## src/rtl/truth_table_pkg.sv

```systemverilog
// rtl/truth_table_pkg.sv - shared types and constants for the truth-table sweeper
//
// Purpose: the FSM state type, the largest supported input count, and the
// helper that turns an input count into a mask width.
package truth_table_pkg;

    localparam int N_IN_MAX = 6;

    typedef enum logic [1:0] {
        IDLE  = 2'd0,
        SWEEP = 2'd1,
        DONE  = 2'd2
    } state_e;

    function automatic int mask_width(input int n);
        return 1 << n;
    endfunction

endpackage

```

## src/rtl/sweep_counter.sv

```systemverilog
// rtl/sweep_counter.sv - input-vector index counter for the truth-table sweeper
//
// Purpose: holds the current input-vector index. It is cleared by load_zero_i
// and advances on each accepted beat. It saturates at the last index, so it
// never wraps back to 0.
// Ports:
//   clk, rst     rising-edge clock, synchronous active-high reset
//   load_zero_i  clear the index to 0 (has priority over advance_i)
//   advance_i    step to the next index
//   idx_o        current index
//   last_o       high when idx_o is the final index (all ones)
module sweep_counter #(
    parameter int N_IN = 4
) (
    input  logic            clk,
    input  logic            rst,
    input  logic            load_zero_i,
    input  logic            advance_i,
    output logic [N_IN-1:0] idx_o,
    output logic            last_o
);

    logic [N_IN-1:0] idx_q, idx_d;

    always_comb begin
        idx_d = idx_q;
        if (load_zero_i) begin
            idx_d = '0;
        end else if (advance_i && !last_o) begin
            idx_d = idx_q + N_IN'(1);
        end
    end

    always_ff @(posedge clk) begin
        if (rst) begin
            idx_q <= '0;
        end else begin
            idx_q <= idx_d;
        end
    end

    assign idx_o  = idx_q;
    assign last_o = (idx_q == {N_IN{1'b1}});

endmodule

```

## src/rtl/truth_table_sweeper.sv

```systemverilog
// rtl/truth_table_sweeper.sv - sequential evaluator of an N-input minterm-mask function
//
// Purpose: on start, walks every input combination in ascending order. Each
// vector and its function value are streamed over a valid/ready handshake.
// The block accumulates a ones count and the index of the first true beat.
// Optional feature macro: TT_CROSSCHECK_EN. When it is defined, a latched
// maxterm mask is checked against the minterm mask on every accepted beat.
// Ports:
//   clk, rst        rising-edge clock, synchronous active-high reset
//   start           begin a sweep (only honoured in IDLE)
//   minterm_mask    f(i)=1 where bit i set; latched on accepted start
//   maxterm_mask    f(i)=0 where bit i set; latched only with cross-check
//   busy            high in SWEEP and DONE
//   vec_valid       beat valid
//   vec_ready       consumer accepts beat
//   vec_idx         input vector, MSB = first input
//   vec_val         f(vec_idx)
//   done            one-cycle pulse after the last beat is accepted
//   ones_count      accepted beats whose value was 1
//   has_one         at least one true beat seen
//   first_one_idx   index of the first true beat (0 if none)
//   mismatch        sticky cross-check failure
//   mismatch_idx    index of the first cross-check failure
module truth_table_sweeper
    import truth_table_pkg::*;
#(
    parameter int N_IN   = 4,
    parameter int MASK_W = mask_width(N_IN)
) (
    input  logic              clk,
    input  logic              rst,
    input  logic              start,
    input  logic [MASK_W-1:0] minterm_mask,
    input  logic [MASK_W-1:0] maxterm_mask,
    output logic              busy,
    output logic              vec_valid,
    input  logic              vec_ready,
    output logic [N_IN-1:0]   vec_idx,
    output logic              vec_val,
    output logic              done,
    output logic [N_IN:0]     ones_count,
    output logic              has_one,
    output logic [N_IN-1:0]   first_one_idx,
    output logic              mismatch,
    output logic [N_IN-1:0]   mismatch_idx
);

    state_e            state_q, state_d;
    logic [MASK_W-1:0] minterm_q, minterm_d;
    logic [N_IN:0]     ones_q, ones_d;
    logic              has_one_q, has_one_d;
    logic [N_IN-1:0]   first_q, first_d;

    logic [N_IN-1:0]   idx;
    logic              last_idx;
    logic              accept_start;
    logic              beat_accept;
    logic              cur_val;

    assign accept_start = (state_q == IDLE) && start;
    assign beat_accept  = (state_q == SWEEP) && vec_ready;

    sweep_counter #(.N_IN(N_IN)) u_counter (
        .clk         (clk),
        .rst         (rst),
        .load_zero_i (accept_start),
        .advance_i   (beat_accept),
        .idx_o       (idx),
        .last_o      (last_idx)
    );

    // The value is looked up from registered state only, so vec_val
    // has no combinational path from vec_ready or start.
    assign cur_val = minterm_q[idx];

    always_comb begin
        state_d   = state_q;
        minterm_d = minterm_q;
        ones_d    = ones_q;
        has_one_d = has_one_q;
        first_d   = first_q;
        case (state_q)
            IDLE: begin
                if (start) begin
                    state_d   = SWEEP;
                    minterm_d = minterm_mask;
                    ones_d    = '0;
                    has_one_d = 1'b0;
                    first_d   = '0;
                end
            end
            SWEEP: begin
                if (vec_ready) begin
                    if (cur_val) begin
                        // Never wraps: at most MASK_W ones fit in N_IN+1 bits.
                        ones_d = ones_q + (N_IN+1)'(1);
                        if (!has_one_q) begin
                            has_one_d = 1'b1;
                            first_d   = idx;
                        end
                    end
                    if (last_idx) begin
                        state_d = DONE;
                    end
                end
            end
            DONE: begin
                state_d = IDLE;
            end
            default: begin
                state_d = IDLE;
            end
        endcase
    end

    always_ff @(posedge clk) begin
        if (rst) begin
            state_q   <= IDLE;
            minterm_q <= '0;
            ones_q    <= '0;
            has_one_q <= 1'b0;
            first_q   <= '0;
        end else begin
            state_q   <= state_d;
            minterm_q <= minterm_d;
            ones_q    <= ones_d;
            has_one_q <= has_one_d;
            first_q   <= first_d;
        end
    end

    assign busy          = (state_q != IDLE);
    assign vec_valid     = (state_q == SWEEP);
    assign done          = (state_q == DONE);
    assign vec_idx       = idx;
    assign vec_val       = cur_val;
    assign ones_count    = ones_q;
    assign has_one       = has_one_q;
    assign first_one_idx = first_q;

`ifdef TT_CROSSCHECK_EN
    logic [MASK_W-1:0] maxterm_q, maxterm_d;
    logic              mm_q, mm_d;
    logic [N_IN-1:0]   mm_idx_q, mm_idx_d;

    // An index is consistent only when exactly one form covers it. Equal
    // bits mean both claim it, or neither does.
    always_comb begin
        maxterm_d = maxterm_q;
        mm_d      = mm_q;
        mm_idx_d  = mm_idx_q;
        if (accept_start) begin
            maxterm_d = maxterm_mask;
            mm_d      = 1'b0;
            mm_idx_d  = '0;
        end else if (beat_accept && !mm_q && (minterm_q[idx] == maxterm_q[idx])) begin
            mm_d     = 1'b1;
            mm_idx_d = idx;
        end
    end

    always_ff @(posedge clk) begin
        if (rst) begin
            maxterm_q <= '0;
            mm_q      <= 1'b0;
            mm_idx_q  <= '0;
        end else begin
            maxterm_q <= maxterm_d;
            mm_q      <= mm_d;
            mm_idx_q  <= mm_idx_d;
        end
    end

    assign mismatch     = mm_q;
    assign mismatch_idx = mm_idx_q;
`else
    logic unused_maxterm;
    assign unused_maxterm = ^maxterm_mask;
    assign mismatch       = 1'b0;
    assign mismatch_idx   = '0;
`endif

endmodule

```

## config.mk

```make
export PLATFORM = ihp-sg13g2
export DESIGN_NAME = truth_table_sweeper
export DESIGN_NICKNAME = d
export VERILOG_FILES = /design/src/rtl/truth_table_pkg.sv /design/src/rtl/sweep_counter.sv /design/src/rtl/truth_table_sweeper.sv
export SDC_FILE = /design/constraint.sdc
export NUM_CORES = 1
export LEC_CHECK = 0
export ABC_CLOCK_PERIOD_IN_PS = 1650
export BUFFER_PORTS_ARGS = -buffer_cell sg13g2_buf_2
export CORE_UTILIZATION = 51
export CTS_CLUSTER_DIAMETER = 40
export DETAILED_ROUTE_END_ITERATION = 10
export PLACE_DENSITY = 0.91
export SYNTH_ARGS = -nofsm -noshare
export SYNTH_HDL_FRONTEND = slang
export SYNTH_SLANG_ARGS = --single-unit
```

## constraint.sdc

```tcl
create_clock -name clk -period 1.65 [get_ports clk]
set_clock_uncertainty 0.2 [all_clocks]
set_input_delay 0.33 -clock clk [delete_from_list [all_inputs] [get_ports clk]]
set_output_delay 0.33 -clock clk [all_outputs]
set_load 0.02 [all_outputs]
```

==> results of run 1 <==
==> critical path: stages (launching register included) <==
cell	delay, ps
sg13g2_dfrbpq_2	240
sg13g2_mux2_1	190
sg13g2_mux4_1	210
sg13g2_mux2_2	170
sg13g2_buf_8	90
==> path summary, 6_finish.rpt <==
kind	depth (start not counted)	slack (ps)	endpoint
worst max register to register	7	90	first_one_idx[0]
worst max-delay path	4	8	vec_val
worst min-delay path	2	70	has_one
worst min register to register	2	90	first_one_idx[1]
==> cell usage in the layout (no fill, tap or decap), types with 2 or more instances in the layout <==
cell type and instances:
sg13g2_nor2b_1 3, sg13g2_dfrbpq_2 2, sg13g2_and2_1 2, sg13g2_o21ai_1 11, sg13g2_mux2_1 6, sg13g2_nand4_1 3
sg13g2_buf_4 9, sg13g2_nand3_1 6, sg13g2_a21oi_1 19, sg13g2_nor2_1 11, sg13g2_dfrbpq_1 30, sg13g2_tielo 5
sg13g2_inv_1 5, sg13g2_xnor2_1 2, sg13g2_buf_2 37, sg13g2_nand2_1 43, sg13g2_mux4_1 3, sg13g2_tiehi 32
sg13g2_and3_1 2, sg13g2_buf_1 13, sg13g2_nand3b_1 2
==> repair_timing <==
action | CTS | global route
endpoints found under the setup margin | 1 | 2
gates resized for setup | 3 | 2
pin swaps | 0 | 1
setup buffers | 2 | 2
endpoints found under the hold margin | 0 | 0
==> report_power, final <==
| part | internal, mW | switching, mW | total [mW] |
|---|---|---|---|
| clock network | 0.199 | 0.168 | 0.367 |
| logic | 0.0470 | 0.0679 | 0.115 |
| registers | 1.08 | 0.00996 | 1.09 |
| total | 1.33 | 0.246 | 1.57 |
==> state kept, by name, indices dropped and copies added, names as in the netlist <==
signal           count
first_one_idx        4
has_one              1
minterm_q           16
ones_count           5
state_q              2
u_counter.idx_o      4
==> cell families (layout without fill, tap and decap cells) <==
logic type | count (synthesis) | count (layout)
xor gates and xnor gates | 3 | 3
AOI/OAI and AO/OA | 33 | 33
and+or+nand+nor | 75 | 75
buffers and inverters | 19 | 66
muxes | 10 | 10
other | 2 | 37
DFF | 32 | 32
==> stage by stage <==
step | setup TNS [ps] | hold WS (ps)
after detailed placement | 0 | 85.3
after global routing | -54.9 | 58.6
after global placement | 0 | 83.3
after CTS | 0 | 62.0
after floorplan | 0 | 77.2
final | 0 | 70.1
==> final cells by class <==
type	instances	area, um2	share of cell area
sequential	32	1570	0.429
multi-input combinational	121	1210	0.329
clock buffer	9	131	0.0356
tie	37	269	0.0733
inverter	6	34.5	0.00941
timing repair buffer	51	454	0.124
==> layer usage <==
metal	vias to the layer above	global-route usage	routed length (um)
Metal1	735	-	-
Metal5	-	0	0
Metal4	0	0	107
Metal2	551	0.176	3060
Metal3	22	0.0900	2140
==> impl_summary.md, run 1 <==
Run status
The flow ran to the end, and the final reports show no timing, DRC or antenna violations.

Die
The row count is 19. The number of well-tap cells placed is 0. The initial cell density of the core is 0.546. The die height is 111 um.

The die is between 100 and 150 um wide. During I/O placement, the number of pins put on the boundary was 59. The core footprint is about 0.0054 mm2.

The die covers ~0.012 mm2.

Synthesis
The portion of synthesized area spent on multiplexers is 0.0818. The synthesized-area fraction occupied by xor and xnor cells is 0.0147. The sequential element share of the synthesized area is 0.527. The simple logic cell fraction of the synthesized area is 0.205. sg13g2_nand2_1 is the most common cell in the netlist. The summed instance area of the synthesized netlist is 0.00297 mm2.

The share of synthesized area in the top cell type comes to 0.527. The distinct cell type count of the synthesized netlist is 29. The predominant post-synthesis flop cell is sg13g2_dfrbpq_1. The biggest area contributor in the post-synthesis netlist is sg13g2_dfrbpq_1.

The post-synthesis cell count is between 150 and 200. The total of flip-flops plus latches after synthesis is 32. In the post-synthesis netlist, the biggest area contributors are sg13g2_dfrbpq_1, sg13g2_nand2_1, sg13g2_a21oi_1.

After synthesis, the largest family of logic cells by area is simple AND/OR/NAND/NOR gates. For this run, the number of Yosys warnings is 1. The average instance in the mapped netlist occupies around 17 um2. The complex-gate fraction of the synthesized area came to 0.104. By count the netlist is led by sg13g2_nand2_1, sg13g2_dfrbpq_1, sg13g2_a21oi_1.

Global route
The total congestion overflow is 0. The initial antenna violation count is 0. In the global route stage, overall resource usage came out at 0.0638. Entering global routing, the biggest net connects 9 pins. The number of global-route vias before repair is about 1400. The first global-routing pass estimated 8.58 mm of wire.

STA
Setup violations remaining at the end of the flow were counted as 0. Measured against its own limit, the worst slew margin works out to 0.912. The highest clock rate is a little over 600 MHz. The number of endpoints with negative hold slack in the final report was 0. The final period utilization is 0.995. Setup repair after global routing could not meet its margin everywhere.

Across all setup checks in the final design, the least slack found is slightly below 8 ps. The time the final worst path needs with I/O delays and setup is 1640 ps. For the pin with the worst max-slew slack, the measured transition is 221 ps.

The number of slew-limit violations in the final report is 0. The max-fanout violation count is 0.

Worst hold path
The class of the worst hold path is input port to flip-flop. The launch point of the worst hold path is rst.

Cells and area
The repair_antennas step left the layout with diodes totalling 0. For this run, the number of standard cells in the final layout without fillers is 256. Relative to the synthesized area, the layout overhead comes to 23.3%. The count of filler cells inserted in the layout is 275. Of the cells placed in the final design, the portion with a size suffix greater than 1 is 0.203. The layout net count is approximately 300. The post-route cell area is approximately 0.0037 mm2.

The share of the core filled with cells is 0.673.

Power and ir drop
The leakage dissipation is around 130 nW. The worst voltage drop across the vdd grid is slightly below 4 mV. The ratio of total power to cell area is ~430 mW/mm2. The total power consumption of the routed design is about 1.6 mW.

Worst setup path
Along the worst path, the maximum fanout reaches 7. In this run the worst setup path begins at u_counter.idx_o[1]. The worst endpoint data arrival time is 1110 ps. The endpoint kind of the worst setup timing path is an output port.

For the worst setup path, the data required time is about 1100 ps. The launch instance of the worst register-to-register path is u_counter.idx_o[1]. The setup path with the least slack is of type flip-flop to output port. The element type at the critical path start is a flip-flop.

Drt
The number of nets with antenna violations after detailed routing is 0. The first detailed-routing pass ran for 4 iterations. The number of violations reported at the end of detailed-routing iteration 0 is 59.

For this run, design rule violations remaining after detail routing come to 0. The post-detailed-route via-to-cell ratio is between 5 and 6. Dividing the detail-routed wire length by the instance count gives between 20 and 25 um. The routed layout has between 1000 and 1500 vias. The total wirelength of the detailed-routed design is 5.31 mm.

CTS
The CTS tree is built. The master cell of the clock root buffer is sg13g2_buf_4. The number of sinks on the clock net is 32. The total clock buffers created by CTS is 9. The later pin in the worst-skew pair is clocked with a latency of 220 ps. The clock-pin transition on the worst setup and hold timing paths is ~40 ps.

The maximum level of the CTS H-tree is 3. The count of hold buffers inserted by post-cts repair is 0. The maximum clock insertion buffer count is 2.

Placed design
Once placement completed, the tool counted placed cells totaling 243. The congestion estimate from routability-driven global placement came to ~0.47. The post-DP HPWL is 4.27 mm.

The port buffer count is 37. Timing analysis after detailed placement gives a worst setup slack of around 100 ps. After detailed placement, the total cell area comes to around 0.0035 mm2.

Job
The number of maximum-capacitance violations is 0.
No activity file was read; power rests on OpenSTA's default activity.
==> run 2: changes to the inputs <==
--- a/config.mk
+++ b/config.mk
@@ -5,12 +5,13 @@
 export SDC_FILE = /design/constraint.sdc
 export NUM_CORES = 1
 export LEC_CHECK = 0
+export ABC_AREA = 1
 export ABC_CLOCK_PERIOD_IN_PS = 1650
 export BUFFER_PORTS_ARGS = -buffer_cell sg13g2_buf_2
-export CORE_UTILIZATION = 51
+export CORE_UTILIZATION = 52
 export CTS_CLUSTER_DIAMETER = 40
 export DETAILED_ROUTE_END_ITERATION = 10
-export PLACE_DENSITY = 0.91
+export PLACE_DENSITY = 0.92
 export SYNTH_ARGS = -nofsm -noshare
 export SYNTH_HDL_FRONTEND = slang
 export SYNTH_SLANG_ARGS = --single-unit
==> impl_summary.md, run 2 <==
STA
The max-fanout violation count is 0 (unchanged). The total of endpoints with negative setup slack in the final report is 0 (unchanged). The number of endpoints with negative hold slack in the final report was 0 (unchanged).

The transition time at the pin with the least slew margin is 223 ps (+1.76 ps). Setup repair after global routing could not meet its margin everywhere. The final period utilization is 0.984 (-0.0116). The highest clock rate came to 616 MHz (+1.2%). The worst hold slack is 52.7 ps (-17.4 ps). The number of slew-limit violations in the final report is 0 (unchanged).

The time the final worst path needs with I/O delays and setup came to 1620 ps (-19.2 ps). The headroom to the max-slew limit was 0.911 (about the same).

CTS
The maximum level of the CTS H-tree is 3 (unchanged). The number of sinks on the clock net is 32 (unchanged). The clock latency reported for the late side of the worst-skew pair is 220 ps (about the same). The CTS tree is built.

The count of hold buffers inserted by post-cts repair is 0 (unchanged). CTS placed an instance of sg13g2_buf_4 at the clock tree root. The clock-pin transition on the worst setup and hold timing paths is 40 ps (about the same).

The maximum clock insertion buffer count is 2 (unchanged). The total clock buffers created by CTS came to 9 (unchanged).

Worst setup path
The worst setup path is captured at an output port. Walking the worst path, the cells encountered are buf_2 -> nand3_1 -> nand2_1 -> nor2b_1 -> nand2_1 -> nand3_1 -> nand2_1 -> buf_2. The worst endpoint data arrival time is 1090 ps (-20 ps). The cell type with the highest occurrence count on the critical path is sg13g2_nand2_1.

The element type at the critical path start is a flip-flop. The timing endpoint of the critical path is vec_val. The biggest cell delay along the critical path is 220 ps (-20 ps).

The slowest stage of the critical path belongs to the cell sg13g2_dfrbpq_1. The maximum fanout along the worst path is 6 (-1). The worst register-to-register path ends at first_one_idx[2]. The startpoint identified for the worst register-to-register timing path is u_counter.idx_o[0].

The critical path starts at u_counter.idx_o[0]. The start-to-end type of the worst setup path is flip-flop to output port. The register-to-register path setup slack is 70 ps (-20 ps).

The worst-case reg-to-reg path depth is 11 (+4). The worst path required time is 1120 ps (about the same).

Global route
The Metal3 layer usage reported by global route is 0.0983 (+0.00834). The total congestion overflow came to 0 (unchanged). The global-route track usage on Metal2 came to 0.165 (-0.0109). The global-route wire length before repair is 8.63 mm (+0.58%).

The layer flagged by global routing as most heavily used is Metal2. The maximum number of pins on one net before global-route repair came to 9 (unchanged). The Metal4 global-route usage is 0 (unchanged). The number of global-route vias before repair came to 1521 (+8.2%). The overall fraction of global-route tracks in use is 0.0639 (+0.0000783). The initial antenna violation count came to 0 (unchanged).

Cells and area
The total inserted antenna cells is 0 (unchanged). The final non-filler cell total was 298 (+16%). More flip-flops sit in one register than any other, and that register is minterm_q. The share of post-route cells with drive strength above 1 came to 0.211 (+0.00828). The count of filler cells inserted in the layout is 304 (+11%). The flip-flop count of the largest register, all copies and words added was 16 (unchanged).

The sequential cell area in the final layout was 0.00157 mm2 (-0.12%). The most common library cell in the layout ignoring fill and taps is sg13g2_buf_2. The area growth from synthesis to layout is 22.9%. In the layout the commonest cells are sg13g2_buf_2, sg13g2_tiehi, sg13g2_a21oi_1, sg13g2_dfrbpq_1, sg13g2_nand2_1.

The footprint of the multi-input gates is 0.00119 mm2 (-1.4%). The layout net count came to 336 (+14%).

Synthesis
In the synthesized netlist the dominant register cell turns out to be sg13g2_dfrbpq_1. The fraction of synthesized cell area taken by the top area cell type is 0.508 (-0.0198). The total of flip-flops plus latches after synthesis is 32 (unchanged). The most frequent cell after synthesis is sg13g2_dfrbpq_1. The mean post-synth cell area was 14.4 um2 (-16%).

The distinct cell type count of the synthesized netlist is 21 (-28%). The sequential element share of the synthesized area is 0.508 (-0.0198). In the synthesized netlist, the cells that appear most often are sg13g2_dfrbpq_1, sg13g2_a21oi_1, sg13g2_nand2_1. By area the synthesized netlist is led by sg13g2_dfrbpq_1, sg13g2_a21oi_1, sg13g2_nand2_1. The post-synthesis cell type with the largest combined area is sg13g2_dfrbpq_1. The warning count from the yosys run is 1 (unchanged). The post-synthesis cell count is 214 (+23%).

The summed instance area of the synthesized netlist came to 0.00309 mm2 (+3.9%).

Die
The overall die area was 0.0126 mm2 (+1.3%). The die width is 112 um (+0.65%). The number of primary I/O pins is 59 (unchanged). The initial cell density of the core is 0.532 (-0.0138). The row count was 20 (+1). The core footprint came to 0.00581 mm2 (+6.6%). The die height was 112 um (+0.65%). The number of well-tap cells placed came to 0 (unchanged).

Placed design
The post-DP HPWL is 4.42 mm (+3.4%). The number of cells after detailed placement is 286 (+18%). The port buffer count is 37 (unchanged).

The placer congestion estimate is 0.504 (+6.3%).

Power and ir drop
The fraction of power spent switching nets is 0.170 (+0.0138). The ratio of total power to cell area is 426 mW/mm2 (-0.84%). The internal power component is 1.34 mW (+1.0%). The relative contribution of the clock network to total power was 0.227 (-0.006). The sequential cell fraction of total power is 0.685 (-0.008). The leakage dissipation was 143 nW (+11%). The worst voltage drop across the vdd grid was 4.52 mV (+15%). The net switching power is 0.275 mW (+12%).

The relative contribution of combinational cells to total power is 0.088 (+0.015).

Job
The number of maximum-capacitance violations is 0 (unchanged).

Drt
The post-detailed-route via-to-cell ratio is 5.17 (+1.1%). The total iterations of the first detailed-routing run is 4 (unchanged). The total wirelength of the detailed-routed design is 5.48 mm (+3.1%). The number of violations reported at the end of detailed-routing iteration 0 is 70 (+19%). The residual DRC count is 0 (unchanged). The number of nets with antenna violations after detailed routing is 0 (unchanged). The via count of the routed design was 1540 (+18%). The routed length per instance is 18.4 um (-11%).

Run status
The flow ran to the end, and the final reports show no timing, DRC or antenna violations.

Worst hold path
The path class of the tightest hold or removal check is input port to flip-flop.
[run 2: changes by cell type after synthesis, moves of 6 or more]
cell / delta
sg13g2_a21oi_1: +12
sg13g2_nor3_1: +6
sg13g2_inv_1: +18
sg13g2_nand3_1: +9
sg13g2_nand2_1: -15
sg13g2_mux2_1: -6
sg13g2_nor2_1: +9
sg13g2_o21ai_1: +9
[run 2: final cells by class]
class                   count  share of cell area
repair buffers             54               0.123
clock buffers               9              0.0344
multi-input cells         137               0.314
inverters                  29              0.0449
tie cells                  37              0.0707
flip-flops and latches     32               0.413
[run 2: repair_timing]
item / CTS / global route
resized for setup: 2 / 3
endpoints found under the setup margin: 1 / 10
setup buffers: 0 / 3
pin swaps: 0 / 0
[run 2: stage by stage]
step	setup TNS, ps	util	power [mW]	worst slack (ps)	cell area [um2]
2_1_floorplan	0	-	1.21	258	3340
5_1_grt	-464	0.654	1.68	-89.8	3800
3_5_place_dp	0	0.626	1.25	58.9	3630
6_report	0	0.654	1.62	27.0	3800
3_3_place_gp	0	0.626	1.25	103	3630
4_1_cts	0	0.649	1.62	0.463	3770
[run 2: routing by layer]
metal	vias to the layer above	wire, um
Metal1	851	-
Metal2	651	2990
Metal3	38	2340
Metal4	0	149
Metal5	-	0
[run 2: power groups by stage]
stage                     clock network [mW]  logic, mW  registers (mW)
after floorplan                            0     0.0970            1.12
after global placement                     0      0.134            1.12
after detailed placement                   0      0.138            1.12
after CTS                              0.377      0.138            1.11
after global routing                   0.410      0.161            1.11
final                                  0.367      0.142            1.11
[run 2: kinds of logic after synthesis]
group | Yosys count | synth area share
buffers and inverters | 43 | 0.103
other | 2 | 0.00470
AO/OA/AOI/OAI | 51 | 0.150
flip-flops | 32 | 0.508
XOR/XNOR | 1 | 0.00470
AND/OR/NAND/NOR | 85 | 0.230
[run 2: worst min-delay path by stage]
stage                 startpoint      endpoint  slack, ps  depth (start not counted)
floorplan           minterm_q[3]  minterm_q[3]         70                          2
detailed placement  minterm_q[3]  minterm_q[3]         80                          2
finish                       rst    state_q[0]         50                          2
CTS                          rst    state_q[0]         40                          2
global placement    minterm_q[2]  minterm_q[2]         80                          2
global route                 rst    state_q[0]         30                          2
[run 2: critical path, delay by kind of cell (launching register included)]
kind          cells  cell delay (ps)
flops             1              220
buf+inv           2              240
simple gates      6              420
==> run 3: changes to the inputs <==
--- a/config.mk
+++ b/config.mk
@@ -5,13 +5,14 @@
 export SDC_FILE = /design/constraint.sdc
 export NUM_CORES = 1
 export LEC_CHECK = 0
-export ABC_AREA = 1
 export ABC_CLOCK_PERIOD_IN_PS = 1650
 export BUFFER_PORTS_ARGS = -buffer_cell sg13g2_buf_2
-export CORE_UTILIZATION = 52
+export CELL_PAD_IN_SITES_DETAIL_PLACEMENT = 0
+export CELL_PAD_IN_SITES_GLOBAL_PLACEMENT = 1
+export CORE_UTILIZATION = 40
 export CTS_CLUSTER_DIAMETER = 40
 export DETAILED_ROUTE_END_ITERATION = 10
-export PLACE_DENSITY = 0.92
+export PLACE_DENSITY = 0.91
 export SYNTH_ARGS = -nofsm -noshare
 export SYNTH_HDL_FRONTEND = slang
 export SYNTH_SLANG_ARGS = --single-unit
==> impl_summary.md, run 3 (synthesized netlist as in run 1, its figures left out) <==
Worst setup path
The register-to-register path setup slack came to 120 ps (+50 ps). On the critical path, the stage with the largest delay is an instance of sg13g2_dfrbpq_2. The element type at the critical path start is a flip-flop. The worst endpoint data arrival time is 1100 ps (about the same). The biggest cell delay along the critical path is 240 ps (+20 ps).

The cell type with the highest occurrence count on the critical path is sg13g2_buf_8. The launch instance of the worst register-to-register path is u_counter.idx_o[1]. The number of buffer and inverter instances along the worst setup path was 2 (unchanged). The worst path required time was 1120 ps (about the same).

The endpoint kind of the worst setup timing path is an output port. Walking the worst path, the cells encountered are buf_8 -> mux4_1 -> mux2_1 -> mux2_2 -> buf_8. The maximum fanout along the worst path is 6 (unchanged).

The end of the worst register-to-register path is first_one_idx[2]. The start-to-end type of the worst setup path is flip-flop to output port. The worst-case reg-to-reg path depth is 7 (-4). The family with the most delay on the worst path is multiplexers.

STA
Setup repair after global routing could not meet its margin everywhere. The headroom to the max-slew limit is 0.909 (-0.00184). The transition time at the pin with the least slew margin is 228 ps (+4.61 ps).

The time the final worst path needs with I/O delays and setup came to 1630 ps (+3.53 ps). The total of endpoints with negative setup slack in the final report is 0 (unchanged). The number of endpoints with negative hold slack in the final report is 0 (unchanged). The number of slew-limit violations in the final report was 0 (unchanged). The highest clock rate is 615 MHz (-0.22%). The final worst setup slack is 23.5 ps (-3.53 ps). The final period utilization is 0.986 (+0.00214). The max-fanout violation count is 0 (unchanged).

Placed design
The post-DP HPWL is 4.30 mm (-2.7%). The setup slack at placement came to 77.0 ps (+18.1 ps). The placer congestion estimate is 0.477 (-5.3%). The number of cells after detailed placement was 245 (-14%). The port buffer count is 37 (unchanged).

Power and ir drop
The ratio of total power to cell area was 429 mW/mm2 (+0.74%). The worst voltage drop across the vdd grid came to 3.75 mV (-17%). The internal power component came to 1.33 mW (-1.0%). The leakage dissipation is 232 nW (+62%). The net switching power is 0.253 mW (-7.9%).

The sequential cell fraction of total power came to 0.691 (+0.006). The relative contribution of combinational cells to total power came to 0.072 (-0.016). The relative contribution of the clock network to total power is 0.238 (+0.011). The fraction of power spent switching nets is 0.160 (-0.00987).

Global route
The overall fraction of global-route tracks in use is 0.0518 (-0.0121). The total congestion overflow came to 0 (unchanged). The number of global-route vias before repair is 1327 (-13%). The global-route wire length before repair is 8.16 mm (-5.4%).

The initial antenna violation count is 0 (unchanged). The maximum number of pins on one net before global-route repair is 9 (unchanged).

Drt
The via count of the routed design came to 1332 (-14%). The total wirelength of the detailed-routed design is 5.43 mm (-0.75%). The wire length on Metal2 is 3.04 mm (+1.9%). The number of violations reported at the end of detailed-routing iteration 0 is 44 (-37%). The Metal3 wirelength from detailed routing is 2.27 mm (-2.8%).

The routed length per instance was 21.1 um (+15%). The number of nets with antenna violations after detailed routing came to 0 (unchanged). The total iterations of the first detailed-routing run came to 4 (unchanged). The post-detailed-route via-to-cell ratio is 5.18 (+0.29%). The Metal4 wire length came to 117 um (-21%).

The residual DRC count is 0 (unchanged).

Cells and area
Leaving out fill and tap cells, the most frequent cells in the layout are sg13g2_nand2_1, sg13g2_buf_2, sg13g2_tiehi, sg13g2_dfrbpq_1, sg13g2_a21oi_1. The layout net count is 295 (-12%). The flip-flop count of the largest register, all copies and words added is 16 (unchanged). The share of post-route cells with drive strength above 1 was 0.198 (-0.0130).

Counting flops per register, the top entry is minterm_q. The most common library cell in the layout ignoring fill and taps is sg13g2_nand2_1. The final non-filler cell total is 257 (-14%). The sequential cell area in the final layout is 0.00157 mm2 (+0.12%). The footprint of the multi-input gates is 0.00121 mm2 (+1.4%). The total inserted antenna cells is 0 (unchanged).

From synthesis to final layout, the design area changed by 24.0%. The count of filler cells inserted in the layout is 416 (+37%).

CTS
The maximum clock insertion buffer count is 2 (unchanged). The number of sinks on the clock net is 32 (unchanged). The clock latency reported for the late side of the worst-skew pair is 220 ps (about the same). The master cell of the clock root buffer is sg13g2_buf_4. The count of hold buffers inserted by post-cts repair is 0 (unchanged). TritonCTS built the clock tree. The clock-pin transition on the worst setup and hold timing paths came to 40 ps (about the same). The maximum level of the CTS H-tree is 3 (unchanged). The total clock buffers created by CTS is 9 (unchanged).

Worst hold path
The tightest min-delay check is of the input port to flip-flop type. The capture endpoint of the worst hold path is minterm_q[2]. The number of cells on the worst hold path was 3 (+1). The worst hold path begins at minterm_mask[2].

Die
The die height came to 121 um (+8.2%). The number of primary I/O pins is 59 (unchanged). The overall die area is 0.0147 mm2 (+17%). The core footprint was 0.00715 mm2 (+23%). The die width is 121 um (+8.2%). The number of well-tap cells placed is 0 (unchanged). The row count is 22 (+10%). The initial cell density of the core was 0.416 (-0.116).

Job
The number of maximum-capacitance violations is 0 (unchanged).

Run status
The run finished with clean final reports.
==> run 3: cell types whose count changed in the layout (fill, tap and decap cells not counted), moves of 6 or more <==
cell	delta
sg13g2_o21ai_1	-9
sg13g2_a21oi_1	-12
sg13g2_mux2_1	+6
sg13g2_inv_1	-18
sg13g2_nand2_1	+16
sg13g2_nand3_1	-9
sg13g2_nor3_1	-6
sg13g2_nor2_1	-9
==> run 3: power by group through the flow <==
stage	sequential (mW)	clock [mW]	combinational, mW
after detailed placement	1.10	0	0.109
after global placement	1.10	0	0.108
after floorplan	1.10	0	0.0755
after CTS	1.09	0.386	0.110
after global routing	1.09	0.415	0.128
final	1.09	0.375	0.113
==> run 3: routing by layer <==
metal | global-route usage | share of wire
Metal3 | 0.0759 | 0.42
Metal5 | 0 | 0
Metal4 | 0 | 0.022
Metal2 | 0.139 | 0.56
==> run 3: worst max-delay path by stage <==
| stage | start | endpoint | slack [ps] | cells after the start |
|---|---|---|---|---|
| finish | u_counter.idx_o[1] | vec_val | 20 | 5 |
| detailed placement | u_counter.idx_o[1] | vec_val | 80 | 4 |
| global placement | u_counter.idx_o[1] | vec_val | 80 | 4 |
| floorplan | u_counter.idx_o[1] | vec_val | 190 | 4 |
| CTS | u_counter.idx_o[1] | vec_val | 0.8 | 5 |
| global route | u_counter.idx_o[1] | vec_val | -30 | 4 |
==> run 3: through the flow <==
stage          utilization  setup TNS, ps  cell area (um2)  total power, mW  hold WS (ps)
4_1_cts              0.512              0             3660             1.59          68.8
6_report             0.516              0             3690             1.58          73.4
3_3_place_gp         0.490              0             3500             1.21          84.0
3_5_place_dp         0.490              0             3500             1.21          91.3
5_1_grt              0.516          -33.2             3690             1.63          60.5
2_1_floorplan            -              0             3230             1.17          77.2
==> run 3: cell type report <==
type | count | share of cell area
timing repair buffer | 52 | 0.129
tie | 37 | 0.0729
inverter | 6 | 0.00886
clock buffer | 9 | 0.0355
multi-input combinational | 121 | 0.327
sequential | 32 | 0.426
==> run 3: repair_timing <==
action | in CTS | in global routing
resized for setup | 2 | 2
endpoints found under the setup margin | 1 | 1
hold endpoints to repair | 0 | 0
setup buffers | 3 | 0
==> run 3: worst register-to-register path: stages, from the launching register on <==
cell	delay, ps
sg13g2_dfrbpq_2	240
sg13g2_mux2_1	180
sg13g2_mux4_1	210
sg13g2_buf_1	90
sg13g2_a221oi_1	130
sg13g2_buf_1	190
sg13g2_o21ai_1	110
sg13g2_o21ai_1	50
